`src/rtl/cam_capture_ctrl.sv`:
```
// Camera frame-capture sequencer with a round-robin register arbiter for the
// NIOS (nr_*) and HPS (hr_*) masters sharing one small register file.
module cam_capture_ctrl #(
    parameter int LINE_W = 16,
    parameter int PIX_W  = 24
) (
    input  logic        clk,
    input  logic        rst,
    input  logic        vid_pixsync,
    input  logic        vid_hsync,
    input  logic        vid_vsync,
    input  logic        vid_visible,
    input  logic        vid_locked,
    input  logic [1:0]  nr_address,
    input  logic        nr_bus_enable,
    input  logic        nr_rw,
    input  logic [31:0] nr_write_data,
    output logic [31:0] nr_read_data,
    output logic        nr_acknowledge,
    output logic        nr_irq,
    input  logic [1:0]  hr_address,
    input  logic        hr_bus_enable,
    input  logic        hr_rw,
    input  logic [31:0] hr_write_data,
    output logic [31:0] hr_read_data,
    output logic        hr_acknowledge,
    output logic        hr_irq,
    output logic        cap_active,
    output logic        cap_frame_start,
    output logic        cap_frame_end
);

    typedef enum logic [1:0] {
        IDLE    = 2'd0,
        ARMED   = 2'd1,
        CAPTURE = 2'd2,
        DONE    = 2'd3
    } state_t;

    state_t state, state_nx;

    logic              vsync_q, hsync_q;
    logic              vsync_rise, hsync_rise;
    logic              rr_hps;
    logic              n_elig, h_elig, n_grant, h_grant;
    logic [1:0]        g_addr;
    logic              g_rw;
    logic [1:0]        g_wdata;
    logic              g_irq_en;
    logic              g_write, wr_ctrl, wr_irq;
    logic              cmd_arm, cmd_abort;
    logic [31:0]       g_rdata;
    logic              lock_err_set, start_cap;
    logic              done, lock_err;
    logic              nios_irq_en, hps_irq_en;
    logic [LINE_W-1:0] line_cnt, lines_q;
    logic [PIX_W-1:0]  pix_cnt, pixels_q;
    logic              unused_wdata_bits;

    assign unused_wdata_bits = ^{nr_write_data[31:2], hr_write_data[31:2]};

    assign vsync_rise = vid_vsync & ~vsync_q;
    assign hsync_rise = vid_hsync & ~hsync_q;

    // Bus handshake: a master raises bus_enable and holds address/rw/data
    // stable until acknowledge; acknowledge is a one-cycle pulse that carries
    // read_data. A master whose acknowledge is high cannot be granted again.
    assign n_elig  = nr_bus_enable & ~nr_acknowledge;
    assign h_elig  = hr_bus_enable & ~hr_acknowledge;
    assign n_grant = n_elig & (~h_elig | ~rr_hps);
    assign h_grant = h_elig & (~n_elig | rr_hps);

    always_comb begin
        g_addr   = nr_address;
        g_rw     = nr_rw;
        g_wdata  = nr_write_data[1:0];
        g_irq_en = nios_irq_en;
        if (h_grant) begin
            g_addr   = hr_address;
            g_rw     = hr_rw;
            g_wdata  = hr_write_data[1:0];
            g_irq_en = hps_irq_en;
        end
    end

    assign g_write   = (n_grant | h_grant) & ~g_rw;
    assign wr_ctrl   = g_write & (g_addr == 2'd0);
    assign wr_irq    = g_write & (g_addr == 2'd3);
    assign cmd_abort = wr_ctrl & g_wdata[1];
    assign cmd_arm   = wr_ctrl & g_wdata[0] & ~g_wdata[1];

    always_comb begin
        g_rdata = 32'd0;
        case (g_addr)
            2'd0: g_rdata = {26'd0, g_irq_en, lock_err, vid_locked, done,
                             (state == CAPTURE),
                             (state == ARMED) || (state == CAPTURE)};
            2'd1: g_rdata = 32'(lines_q);
            2'd2: g_rdata = 32'(pixels_q);
            default: g_rdata = {30'd0, done, g_irq_en};
        endcase
    end

    always_comb begin
        state_nx     = state;
        lock_err_set = 1'b0;
        start_cap    = 1'b0;
        case (state)
            IDLE: begin
                if (cmd_arm) begin
                    if (vid_locked) state_nx = ARMED;
                    else lock_err_set = 1'b1;
                end
            end
            ARMED: begin
                if (cmd_abort) begin
                    state_nx = IDLE;
                end else if (!vid_locked) begin
                    state_nx     = IDLE;
                    lock_err_set = 1'b1;
                end else if (vsync_rise) begin
                    state_nx  = CAPTURE;
                    start_cap = 1'b1;
                end
            end
            CAPTURE: begin
                if (cmd_abort) begin
                    state_nx = IDLE;
                end else if (!vid_locked) begin
                    state_nx     = IDLE;
                    lock_err_set = 1'b1;
                end else if (vsync_rise) begin
                    state_nx = DONE;
                end
            end
            DONE:    state_nx = IDLE;
            default: state_nx = IDLE;
        endcase
    end

    always_ff @(posedge clk or posedge rst) begin
        if (rst) begin
            state           <= IDLE;
            vsync_q         <= 1'b0;
            hsync_q         <= 1'b0;
            cap_frame_start <= 1'b0;
            cap_frame_end   <= 1'b0;
        end else begin
            state           <= state_nx;
            vsync_q         <= vid_vsync;
            hsync_q         <= vid_hsync;
            cap_frame_start <= start_cap;
            cap_frame_end   <= (state == CAPTURE) && (state_nx == DONE);
        end
    end

    assign cap_active = (state == CAPTURE);

    always_ff @(posedge clk or posedge rst) begin
        if (rst) begin
            nr_acknowledge <= 1'b0;
            hr_acknowledge <= 1'b0;
            nr_read_data   <= 32'd0;
            hr_read_data   <= 32'd0;
            rr_hps         <= 1'b0;
        end else begin
            nr_acknowledge <= n_grant;
            hr_acknowledge <= h_grant;
            nr_read_data   <= (n_grant && g_rw) ? g_rdata : 32'd0;
            hr_read_data   <= (h_grant && g_rw) ? g_rdata : 32'd0;
            if (n_elig && h_elig) rr_hps <= ~rr_hps;
        end
    end

    // A done set from DONE outranks a clear issued in the same cycle.
    always_ff @(posedge clk or posedge rst) begin
        if (rst) begin
            done        <= 1'b0;
            lock_err    <= 1'b0;
            nios_irq_en <= 1'b0;
            hps_irq_en  <= 1'b0;
            nr_irq      <= 1'b0;
            hr_irq      <= 1'b0;
        end else begin
            if (state == DONE) done <= 1'b1;
            else if (wr_irq && g_wdata[1]) done <= 1'b0;
            if (lock_err_set) lock_err <= 1'b1;
            else if (wr_irq && g_wdata[1]) lock_err <= 1'b0;
            if (wr_irq && n_grant) nios_irq_en <= g_wdata[0];
            if (wr_irq && h_grant) hps_irq_en <= g_wdata[0];
            nr_irq <= done & nios_irq_en;
            hr_irq <= done & hps_irq_en;
        end
    end

    always_ff @(posedge clk or posedge rst) begin
        if (rst) begin
            line_cnt <= '0;
            pix_cnt  <= '0;
            lines_q  <= '0;
            pixels_q <= '0;
        end else begin
            if (start_cap) begin
                line_cnt <= '0;
                pix_cnt  <= '0;
            end else if (state == CAPTURE) begin
                if (hsync_rise && !(&line_cnt)) line_cnt <= line_cnt + 1'b1;
                if (vid_pixsync && vid_visible && !(&pix_cnt)) pix_cnt <= pix_cnt + 1'b1;
            end
            if (state == DONE) begin
                lines_q  <= line_cnt;
                pixels_q <= pix_cnt;
            end
        end
    end

endmodule

```
`config.mk`:
```
export PLATFORM = asap7
export DESIGN_NAME = cam_capture_ctrl
export DESIGN_NICKNAME = d
export VERILOG_FILES = /design/src/rtl/cam_capture_ctrl.sv
export SDC_FILE = /design/constraint.sdc
export NUM_CORES = 1
export LEC_CHECK = 0
export ABC_AREA = 0
export CORE_ASPECT_RATIO = 1.1
export CORE_MARGIN = 1.5
export CORE_UTILIZATION = 60
export CORNER = WC
export CTS_CLUSTER_DIAMETER = 8
export DETAILED_ROUTE_END_ITERATION = 10
export DONT_BUFFER_PORTS = 1
export PLACE_DENSITY = 0.84
export SETUP_SLACK_MARGIN = 30.0
export SYNTH_ARGS = -nofsm -noshare
export SYNTH_HDL_FRONTEND = slang
export SYNTH_SLANG_ARGS = --single-unit
```
`constraint.sdc`:
```
# times in ps, capacitances in fF
create_clock -name clk -period 790 [get_ports clk]
set_input_delay 39.5 -clock clk [delete_from_list [all_inputs] [get_ports clk]]
set_output_delay 39.5 -clock clk [all_outputs]
set_load 0.5 [all_outputs]
```
=== Yosys cells after proc, flatten, opt, wreduce, memory -nomap -nowiden ===
Cells that the tools add are included.

* Add/subtract/negate cells: 2
* Multiply operators: 0
* Div/mod/pow operators: 0
* Order comparisons: 0
* Equal/unequal tests: 7
* Shift operators: 0
* Multiplexer cells: 33
* Bitwise logic cells: 26
* Reduce and logical (&&, ||, !) cells: 25

{| class="wikitable"
|+ Operators with widths
! cell !! number
|-
| $mux W24 || 3
|-
| $pmux W24 S3 || 1
|-
| $mux W32 || 2
|-
| $mux W16 || 3
|-
| $add A24 B1 Y24 const B || 1
|-
| $reduce_and A24 Y1 || 1
|-
| $mux W2 || 10
|-
| $add A16 B1 Y16 const B || 1
|-
| $reduce_and A16 Y1 || 1
|-
| $and A1 B1 Y1 || 14
|-
| $mux W1 || 12
|-
| $eq A2 B2 Y1 const B || 5
|-
| $logic_and A1 B1 Y1 || 10
|-
| $reduce_bool A2 Y1 || 5
|-
| $not A1 Y1 || 9
|-
| $pmux W2 S4 || 1
|-
| $eq A2 B1 Y1 const B || 2
|-
| $logic_not A2 Y1 || 2
|-
| $reduce_and A2 Y1 || 2
|-
| $or A1 B1 Y1 || 3
|-
| $logic_not A1 Y1 || 2
|-
| $pmux W1 S2 || 1
|-
| $reduce_or A2 Y1 || 1
|-
| $logic_or A1 B1 Y1 || 1
|}

* Register bits after elaboration: 159
* Bits in latches: 0
* Bits in writable memories: 0
* Bits in read-only memories: 0
* Bits of input ports: 79
* Output and inout bits: 71
* Logic and storage cells: 113
* Memories: 0

=== Logic depth before layout (Yosys ltp) ===
Gate-level depths: netlist of run 1.

* Word-level depth: 15
* Gate-level depth with buffers: 8
* Mapped depth without buffers: 6

=== Least setup slack after synthesis of run 1 ===
No wires, ideal clock.

* Path type: reg-to-reg
* Start point: register pix_cnt[1]
* End point: register pix_cnt[17]
* Library setup time: 10.9 ps
* Arrival: 482.0 ps
* Required time: 779.1 ps
* Slack: 297.1 ps
* Cell stages (with the launch flop): 9
* Buffers on the path: 3
* Period minus slack after synthesis: 492.9 ps
* Path through: DFFASRHQNx1 -> OR4x1 -> OR3x1 -> BUFx6f -> OR3x1 -> BUFx6f -> OR3x1 -> AO32x1 -> BUFx3

* Longest elaborated chain between the ends: 5
* Elaborated cells between the ends (all ways): 9
* Those cells by class: 1 x add/sub; 3 x mux; 5 x reduce/logical

{| class="wikitable"
|+ RTL lines
! element !! line !! RTL
|-
| start, declared || 57 || <nowiki>logic [PIX_W-1:0] pix_cnt, pixels_q;</nowiki>
|-
| start signal, assigned || 208 || <nowiki>if (vid_pixsync && vid_visible && !(&pix_cnt)) pix_cnt <= pix_cnt + 1'b1;</nowiki>
|-
| parallel branches: the longest is 5 deep, another holds $add A24 B1 Y24 || -- ||
|}

Parallel ways; which one is timed is not known. The select of a mux whose other input is x is not followed.
A chain may end at the register's enable or synchronous reset.

=== Worst setup path in the final report of run 1 ===
* Start point: register nr_acknowledge
* End point: register pix_cnt[5]

* Longest elaborated chain between the ends: 14
* Elaborated cells between the ends (all ways): 21
* Those cells by class: 6 x mux; 11 x bitwise; 4 x reduce/logical

{| class="wikitable"
|+ RTL lines
! element !! line !! RTL
|-
| start, declared || 19 || <nowiki>output logic nr_acknowledge,</nowiki>
|-
| start signal, assigned || 167 || <nowiki>nr_acknowledge <= n_grant;</nowiki>
|-
| $not A1 Y1 * || 68 || <nowiki>assign n_elig = nr_bus_enable & ~nr_acknowledge;</nowiki>
|-
| $and A1 B1 Y1 * || 68 ||
|-
| $not A1 Y1 || 71 || <nowiki>assign h_grant = h_elig & (~n_elig | rr_hps);</nowiki>
|-
| $or A1 B1 Y1 || 71 ||
|-
| $and A1 B1 Y1 || 71 ||
|-
| $mux W1 || 78 || <nowiki>if (h_grant) begin</nowiki>
|-
| $not A1 Y1 || 86 || <nowiki>assign g_write = (n_grant | h_grant) & ~g_rw;</nowiki>
|-
| $and A1 B1 Y1 || 86 ||
|-
| $and A1 B1 Y1 || 87 || <nowiki>assign wr_ctrl = g_write & (g_addr == 2'd0);</nowiki>
|-
| $and A1 B1 Y1 * || 89 || <nowiki>assign cmd_abort = wr_ctrl & g_wdata[1];</nowiki>
|-
| $mux W1 * || 116 || <nowiki>if (cmd_abort) begin</nowiki>
|-
| $mux W1 * || 108 || <nowiki>case (state)</nowiki>
|-
| via start_cap || 53 || <nowiki>logic lock_err_set, start_cap;</nowiki>
|-
| $reduce_bool A2 Y1 (no line) || -- ||
|-
| $reduce_and A2 Y1 (no line) || -- ||
|}

The timed path passes the listed nets; every way through them passes the cells marked *.

==> reports/qor.txt, run 1 <==
Status = finished, final reports clean
Fin worst setup slack = 186 ps
Congestion Overflow GR = 0
Post-Layout Cell Count = 963
Post-Syn Area = 102 sq um
Crit path buf inv count = 2
Max VDD drop = 1.51 mV
Worst Path Class, Setup = reg -> reg
Top post-synthesis cells by area = DFFASRHQNx1 (53%), AND2x2 (6.6%), INVx1 (4.1%), OA21x2 (3.5%), BUFx2 (3.2%)
Global Route Usage Sum = 8.72%
Fin. max-slew vios = 0
Antenna Cells = 0
Vias per cell = 6.80
Vias = 6545
Number of clock sinks = 143
Distinct cell type count after synthesis = 32
Number of global-route vias before repair = 5976
Largest net degree at the start of global routing = 81
# Post-CTS Setup Buffers = 0
Drt total wl = 1.82 mm
Async SR Flop Fraction = 100%
Height of the die = 16.7 um
Reg clk slew, reported paths = 23 ps
Global-route wire length before repair = 2.98 mm
Commonest non-fill, non-tap cells in the layout = DFFASRHQNx1 (143), TIEHIx1 (143), INVx1 (94)
Cell row count = 50
Worst-Skew Late Latency = 123 ps
Yosys reg bits = 143
Post-Synthesis Cells = 678
1st-pass router iterations = 4
Ports = 150
Initial core utilization = 60.8%
Static Leak = 1170 nW
Critical path data required time = 876 ps
ANT nets after route = 0
Worst slew pin tran = 266 ps
Worst-path cell chain = NAND3x1 -> AND4x1 -> OAI21x1 -> NAND2x1 -> BUFx3 -> INVx1 -> OAI21x1
Startpoint Class = flop
Fin crit period = 604 ps
Hold slack = 6.54 ps
Delay-heaviest family, CP = simple AND/OR/NAND/NOR gates
Core area = 168 sq um
Min-delay worst type = in -> reg
Post-DP HPWL = 1.36 mm
Final Net Count = 929
Final period util = 76.5%
Slowest cell delay on critical path = 119 ps
Slowest CP cell = DFFASRHQNx1
# hold bufs at CTS = 39
Top cell type's share of synthesized area = 53.1%
DRC Markers = 0
Die Footprint = 257 sq um
Routed WL per cell = 1.89 um
CP Data Arrival Time = 690 ps
Fmax = 1650 MHz
Crit path max fanout = 20
Final Wtd Congestion = 0.543
Buffers added on ports = 0
Final setup viols = 0
Rel. slew slack = 17.0%
Setup TNS = 0 ps
Final hold vios = 0
Cell chosen for the clock root = BUFx4
Die width = 15.4 um
R2R Setup Slk = 186 ps
Layout area overhead = 15.0%
Crit-path most repeated cell = OAI21x1
H-tree depth = 4
Sequential element share of the synthesized area = 53.1%
RSZ-0062 raised after global routing = false
DR iter-0 viols = 228
Largest area contributor in the netlist = DFFASRHQNx1
Synth Flop Type = DFFASRHQNx1
CTS tree = done
Clock Path Buffers = 2
Critical Path Sink Type = flop
Clock skew = 7.86 ps
Pwr Density = 3090 mW/mm^2
Placed Instances = 890
# Max-Cap Violations = 0
Setup WS pre-CTS = 199 ps
Syn Area/Cell = 0.150 sq um
Fraction of layout cells with a size suffix above 1 = 25.4%
Yosys warnings = 1
Num CTS Buffers = 17
-- cell type report --
cell class / count / area [sq um]
clock buffers: 24 / 4.80
flip-flops and latches: 143 / 54.2
tie cells: 159 / 6.95
repair buffers: 45 / 3.44
clock inverters: 8 / 0.948
well taps: 100 / 2.92
fillers: 750 / 50.4
inverters: 95 / 4.20
multi-input cells: 389 / 39.8
-- worst min-delay path, stage by stage --
cell and delay, ps:
BUFx2 23, BUFx2 26, BUFx2 33, BUFx2 31
-- synth_stat cells (all sizes together), types with 11 or more instances --
master and count:
AND4 12, OR3 26, DFFASRHQN 143, INV 95
OA21 35, AND3 29, AO21 11, BUF 49
AND2 77, NOR2 33, AOI21 28, OAI21 20
OR4 17, NAND2 31
-- worst paths after layout --
path                                start               end  cells past startpoint
setup / recovery           nr_acknowledge        pix_cnt[5]                      7
hold / removal                  vid_vsync           vsync_q                      4
setup reg to reg           nr_acknowledge        pix_cnt[5]                      7
hold reg to reg                hps_irq_en            hr_irq                      1
max in group asynchronous             rst       pix_cnt[16]                      5
min in group asynchronous             rst  hr_read_data[16]                      5
-- sequential cells by signal (all words and copies together) (netlist names), 2 cells and up --
| register | flops |
|---|---|
| hr_read_data | 24 |
| pixels_q | 24 |
| state | 2 |
| lines_q | 16 |
| pix_cnt | 24 |
| nr_read_data | 24 |
| line_cnt | 16 |
-- metrics by stage --
stage	total power, W	util [%]	area, sq um
global route	0.000374	69.9	117
floorplan	0.000188	-	109
CTS	0.000363	69.9	117
global placement	0.000190	64.7	108
finish	0.000363	69.9	117
detailed placement	0.000191	64.7	108
-- layer usage --
layer / wire (um) / GRT usage (%)
M2: 628 / 20.0
M3: 927 / 17.9
M4: 214 / 2.59
M5: 49 / 2.20
M6: 0 / 0
M7: 0 / 0
-- logic make-up (layout without fill, tap and decap cells) --
| family | after synthesis | after routing | synth area share (%) |
|---|---|---|---|
| flops | 143 | 143 | 53.1 |
| xor+xnor | 14 | 14 | 2.20 |
| simple gates | 247 | 247 | 22.4 |
| other cells | 2 | 159 | 0.0858 |
| compound gates | 128 | 128 | 14.4 |
| buf+inv | 144 | 172 | 7.75 |
-- power breakdown --
group	internal [W]	switching, W
Sequential	0.000123	0.0000121
Clock	0.000103	0.0000659
Combinational	0.0000261	0.0000323
Total	0.000251	0.000110
No activity file was read; power rests on OpenSTA's default activity.
==> inputs of run 2 (changes only) <==
CORE_UTILIZATION = 57   (was 60)
clock period = 550 ps   (was 790 ps; I/O delays follow)
==> reports/qor.txt, run 2 (synthesis results as in run 1) <==
Reg clk slew, reported paths = 24 ps (about the same)
Min-delay worst type = in -> reg
Die Footprint = 268 sq um (+4.3%)
Antenna Cells = 0 (unchanged)
ANT nets after route = 0 (unchanged)
CTS tree = done
Static Leak = 1200 nW (+3.0%)
Global-route wire length before repair = 3.04 mm (+2.3%)
Final setup viols = 0 (unchanged)
Vias = 6749 (+3.1%)
Crit path buf inv count = 2 (unchanged)
Worst-path cell chain = NAND3x1 -> NAND2x1 -> BUFx2 -> AO221x1 -> OR4x1 -> AO222x2 -> BUFx2
Final Net Count = 956 (+2.9%)
Max VDD drop = 2.05 mV (+36%)
CP endpoint = lock_err
Crit path max fanout = 7 (-65%)
Height of the die = 17.0 um (+2.1%)
Cell row count = 51 (+2.0%)
Num CTS Buffers = 17 (unchanged)
RSZ-0062 raised after global routing = true
Congestion Overflow GR = 0 (unchanged)
Reg2reg end = lock_err
FF-to-FF path depth = 7 (unchanged)
Slowest cell delay on critical path = 119 ps (about the same)
Post-DP HPWL = 1.40 mm (+3.5%)
Final hold vios = 0 (unchanged)
Number of clock sinks = 143 (unchanged)
DRC Markers = 0 (unchanged)
Critical path data required time = 663 ps (-212 ps)
# Max-Cap Violations = 0 (unchanged)
Fraction of layout cells with a size suffix above 1 = 27.9% (+2.5 points)
Buffers added on ports = 0 (unchanged)
DR iter-0 viols = 145 (-36%)
Pwr Density = 4300 mW/mm^2 (+39%)
Fmax = 1970 MHz (+19%)
Final period util = 92.3% (+16 points)
Crit-path most repeated cell = BUFx2
Initial core utilization = 58.4% (-2.5 points)
Slowest CP cell = DFFASRHQNx1
Power, Total = 0.000513 W (+41%)
Worst Path Class, Setup = reg -> reg
Cell count along the critical path = 7 (unchanged)
# Post-CTS Setup Buffers = 0 (unchanged)
Startpoint Class = flop
Fill cells = 783 (+4.4%)
Critical Path Start = nr_acknowledge
Fin. max-slew vios = 0 (unchanged)
Delay-heaviest family, CP = simple AND/OR/NAND/NOR gates
Largest net degree at the start of global routing = 95 (+17%)
Die width = 15.8 um (+2.1%)
Fin crit period = 508 ps (-96.8 ps)
Worst slew pin tran = 227 ps (-39.0 ps)
Layout area overhead = 17.0%
RR Startpoint = nr_acknowledge
Rel. slew slack = 29.2% (+12 points)
Clock skew = 8.35 ps (+0.492 ps)
Critical Path Sink Type = flop
Setup TNS = 0 ps (unchanged)
Global Route Usage Sum = 8.71% (about the same)
Clock Path Buffers = 2 (unchanged)
Cell chosen for the clock root = BUFx4
R2R Setup Slk = 42 ps (-143 ps)
1st-pass router iterations = 4 (unchanged)
Vias per cell = 6.80 (+0.10%)
CP Data Arrival Time = 621 ps (-69 ps)
Final Wtd Congestion = 0.560 (+3.1%)
H-tree depth = 4 (unchanged)
Commonest non-fill, non-tap cells in the layout = DFFASRHQNx1 (143), TIEHIx1 (143), INVx1 (94)
Drt total wl = 1.90 mm (+4.1%)
Routed WL per cell = 1.91 um (+1.1%)
Ports = 150 (unchanged)
Status = finished, final reports clean
Number of global-route vias before repair = 6135 (+2.7%)
Worst-Skew Late Latency = 124 ps (about the same)
Core area = 175 sq um (+4.2%)
[run 2: routing by layer]
metal,global-route usage (%),routed length [um]
M2,19.4,629
M3,18.2,969
M4,2.38,231
M5,2.63,65
M6,0,0
M7,0,0
[run 2: worst min path at each step]
stage,from,endpoint,slack (ps),cells past startpoint
after global routing,nr_address[0],nr_read_data[0],4,4
after detailed placement,vid_hsync,hsync_q,9,0
after floorplan,vid_hsync,hsync_q,9,0
after CTS,nr_address[1],nr_read_data[5],2,5
after global placement,vid_hsync,hsync_q,9,0
final,nr_address[1],nr_read_data[5],6,5
[run 2: cell type report]
cell class / count / area (sq um) / share of cell area [%]
inverter: 95 / 4.23 / 3.54
clock buffer: 20 / 3.92 / 3.29
sequential: 143 / 54.2 / 45.4
tap: 102 / 2.97 / 2.49
timing repair buffer: 72 / 5.51 / 4.62
tie: 159 / 6.95 / 5.83
multi-input combinational: 389 / 39.9 / 33.4
clock inverter: 12 / 1.63 / 1.37
[run 2: what timing repair did]
action,in CTS,in global routing
hold endpoints to repair,174,2
endpoints found under the setup margin,0,5
hold buffers,47,1
[run 2: through the flow]
stage	instances	util (%)	setup slack [ps]	area [sq um]	hold slack (ps)
floorplan	835	-	57.1	109	8.64
global route	992	68.3	29.5	119	3.53
finish	992	68.3	42.3	119	5.87
CTS	991	68.2	44.0	119	2.46
global placement	912	63.0	58.8	110	8.80
detailed placement	912	63.0	51.8	110	8.80
[run 2: tightest hold or removal path: stages]
cell     delay [ps]
BUFx2            25
OAI21x1          19
AOI21x1          16
AO21x1           29
AO21x1           34
[run 2: where the power goes]
part           switching [W]  internal [W]
Sequential         0.0000133      0.000176
Clock               0.000101      0.000126
Combinational      0.0000528     0.0000419
Total               0.000167      0.000344
==> inputs of run 3 (changes only) <==
ABC_AREA = 1   (was 0)
==> reports/qor.txt, run 3 <==
Fill cells = 811 (+3.6%)
Antenna Cells = 0 (unchanged)
Drt total wl = 1.94 mm (+2.4%)
Largest area contributor in the netlist = DFFASRHQNx1
Crit path max fanout = 7 (unchanged)
Die width = 16.1 um (+2.2%)
CP Data Arrival Time = 599 ps (-22 ps)
Final Wtd Congestion = 0.545 (-2.7%)
Hold Path Cell Cnt = 5 (unchanged)
Min-delay worst type = in -> reg
Post-Syn Area = 108 sq um (+5.4%)
ANT nets after route = 0 (unchanged)
Design area = 128 sq um (+6.9%)
Routed WL per cell = 1.80 um (-5.7%)
Ports = 150 (unchanged)
DRC Markers = 0 (unchanged)
Multi-input logic area = 44.2 sq um (+11%)
Top cell type's share of synthesized area = 50.4% (-2.7 points)
Top post-synthesis cells by area = DFFASRHQNx1 (50%), OAI21x1 (6.7%), NOR2x1 (6.7%), INVx1 (5.3%), NAND2x1 (3.8%)
Final hold vios = 0 (unchanged)
Critical Path Sink Type = flop
Global-route wire length before repair = 3.09 mm (+1.4%)
Most common cell in the netlist = DFFASRHQNx1
Layout area overhead = 18.6%
Async SR Flop Fraction = 100% (unchanged)
Cell chosen for the clock root = BUFx4
Core area = 183 sq um (+5.0%)
Critical path data required time = 640 ps (-23 ps)
Post-Synthesis Cells = 739 (+9.0%)
Fraction of layout cells with a size suffix above 1 = 20.3% (-7.5 points)
Commonest non-fill, non-tap cells in the layout = DFFASRHQNx1 (143), TIEHIx1 (143), INVx1 (127)
Distinct cell type count after synthesis = 27 (-16%)
Final period util = 92.5% (+0.24 points)
Synth cell count leaders = DFFASRHQNx1 (143), INVx1 (131), NOR2x1 (82), OAI21x1 (62), NAND2x1 (47)
Max VDD drop = 1.87 mV (-8.9%)
Yosys warnings = 1 (unchanged)
DR iter-0 viols = 132 (-9.0%)
Status = finished, final reports clean
Initial core utilization = 58.6% (+0.23 points)
Number of clock sinks = 143 (unchanged)
Die Footprint = 280 sq um (+4.4%)
Syn Area/Cell = 0.146 sq um (-3.3%)
Yosys reg bits = 143 (unchanged)
Vias per cell = 6.32 (-7.1%)
Number of global-route vias before repair = 6323 (+3.1%)
Pwr Density = 4920 mW/mm^2 (+15%)
RSZ-0062 raised after global routing = true
CTS tree = done
Setup TNS = 0 ps (unchanged)
Startpoint Class = flop
Reg clk slew, reported paths = 25 ps (+2 ps)
Sequential element share of the synthesized area = 50.4% (-2.7 points)
Congestion Overflow GR = 0 (unchanged)
Vias = 6813 (+0.95%)
Register Area = 54.2 sq um (unchanged)
Clock Path Buffers = 2 (unchanged)
FF-to-FF path depth = 11 (+4)
1st-pass router iterations = 3 (-1)
Worst slew pin tran = 187 ps (-39.5 ps)
Worst-Skew Late Latency = 128 ps (+4 ps)
Utilization after layout = 69.5% (+1.2 points)
Synth Flop Type = DFFASRHQNx1
Num CTS Buffers = 17 (unchanged)
Cell row count = 52 (+2.0%)
Post-DP HPWL = 1.38 mm (-1.8%)
Largest net degree at the start of global routing = 85 (-11%)
Static Leak = 1190 nW (-1.1%)
# Max-Cap Violations = 0 (unchanged)
Buffers added on ports = 0 (unchanged)
DP Area = 117 sq um (+6.3%)
Fin crit period = 509 ps (+1.33 ps)
R2R Setup Slk = 41 ps (about the same)
Hold slack = 2.70 ps (-3.17 ps)
H-tree depth = 4 (unchanged)
Global Route Usage Sum = 8.40% (-0.31 points)
Final setup viols = 0 (unchanged)
Fmax = 1960 MHz (-0.26%)
Rel. slew slack = 41.6% (+12 points)
Height of the die = 17.4 um (+2.2%)
Clock skew = 12.6 ps (+4.21 ps)
Final Net Count = 1040 (+8.8%)
Fin. max-slew vios = 0 (unchanged)
Worst Path Class, Setup = reg -> reg
[run 3: cell types whose count changed in the layout (fill, tap and decap cells not counted), sizes merged, moves of 24 or more]
cell	previous run	this run
AND2	77	33
AO21	11	45
INV	105	144
NOR2	33	85
OA21	35	11
OAI21	20	62
[run 3: power by group]
part           switching (W)  leakage [nW]  internal [W]
clock network       0.000108          98.7      0.000119
logic               0.000104           787     0.0000683
registers          0.0000244           305      0.000204
total               0.000236          1190      0.000391
[run 3: final timing paths]
kind,endpoint,from
min in group asynchronous,hr_acknowledge,rst
max,state[0],nr_acknowledge
max reg2reg,state[0],nr_acknowledge
min reg2reg,hr_irq,hps_irq_en
min,cap_frame_end,hr_write_data[1]
max in group asynchronous,line_cnt[2],rst
[run 3: worst max-delay path: stages (launching register included)]
cell and delay [ps]:
DFFASRHQNx1 119, NAND2x2 40, INVx1 25, AOI21x1 33, BUFx3 48, AO21x1 50
NAND2x1 24, NOR3x1 31, NAND2x1 21, BUFx2 33, OAI21x1 12, BUFx2 31
[run 3: area by class of cell]
type	instances	area share [%]
Tie cell	159	5.45
Multi-Input combinational cell	418	34.6
Clock buffer	18	2.78
Timing Repair Buffer	87	5.47
Tap cell	104	2.38
Clock inverter	14	2.00
Inverter	135	4.79
Sequential cell	143	42.5
[run 3: kinds of logic (layout without fill, tap and decap cells)]
family	after synthesis	in the layout	share of synthesized area, %
other	2	159	0.0813
xor gates and xnor gates	13	13	1.94
buffers and inverters	176	254	8.53
DFF	143	143	50.4
AOI/OAI and AO/OA	167	167	17.4
and+or+nand+nor	238	238	21.6
[run 3: metal layers]
| metal | global-route usage, % | routed length (um) | vias up |
|---|---|---|---|
| M6 | 0 | 0 | 0 |
| M1 | - | - | 2599 |
| M2 | 18.7 | 676 | 3702 |
| M4 | 1.77 | 188 | 65 |
| M7 | 0 | 0 | - |
| M5 | 2.85 | 71 | 0 |
| M3 | 17.6 | 1000 | 447 |
[run 3: repair_timing]
item / 4_1_cts / 5_1_grt
endpoints found under the hold margin: 115 / 1
setup endpoints to repair: 42 / 71
setup buffers: 0 / 8
pin swaps: 0 / 5
hold buffers: 43 / 1
[run 3: metrics by stage]
stage	setup slack (ps)	instances	total power, W
2_1_floorplan	34.0	896	0.000369
3_3_place_gp	7.26	994	0.000388
3_5_place_dp	2.46	994	0.000391
4_1_cts	30.8	1069	0.000622
5_1_grt	26.5	1078	0.000646
6_report	41.0	1078	0.000628
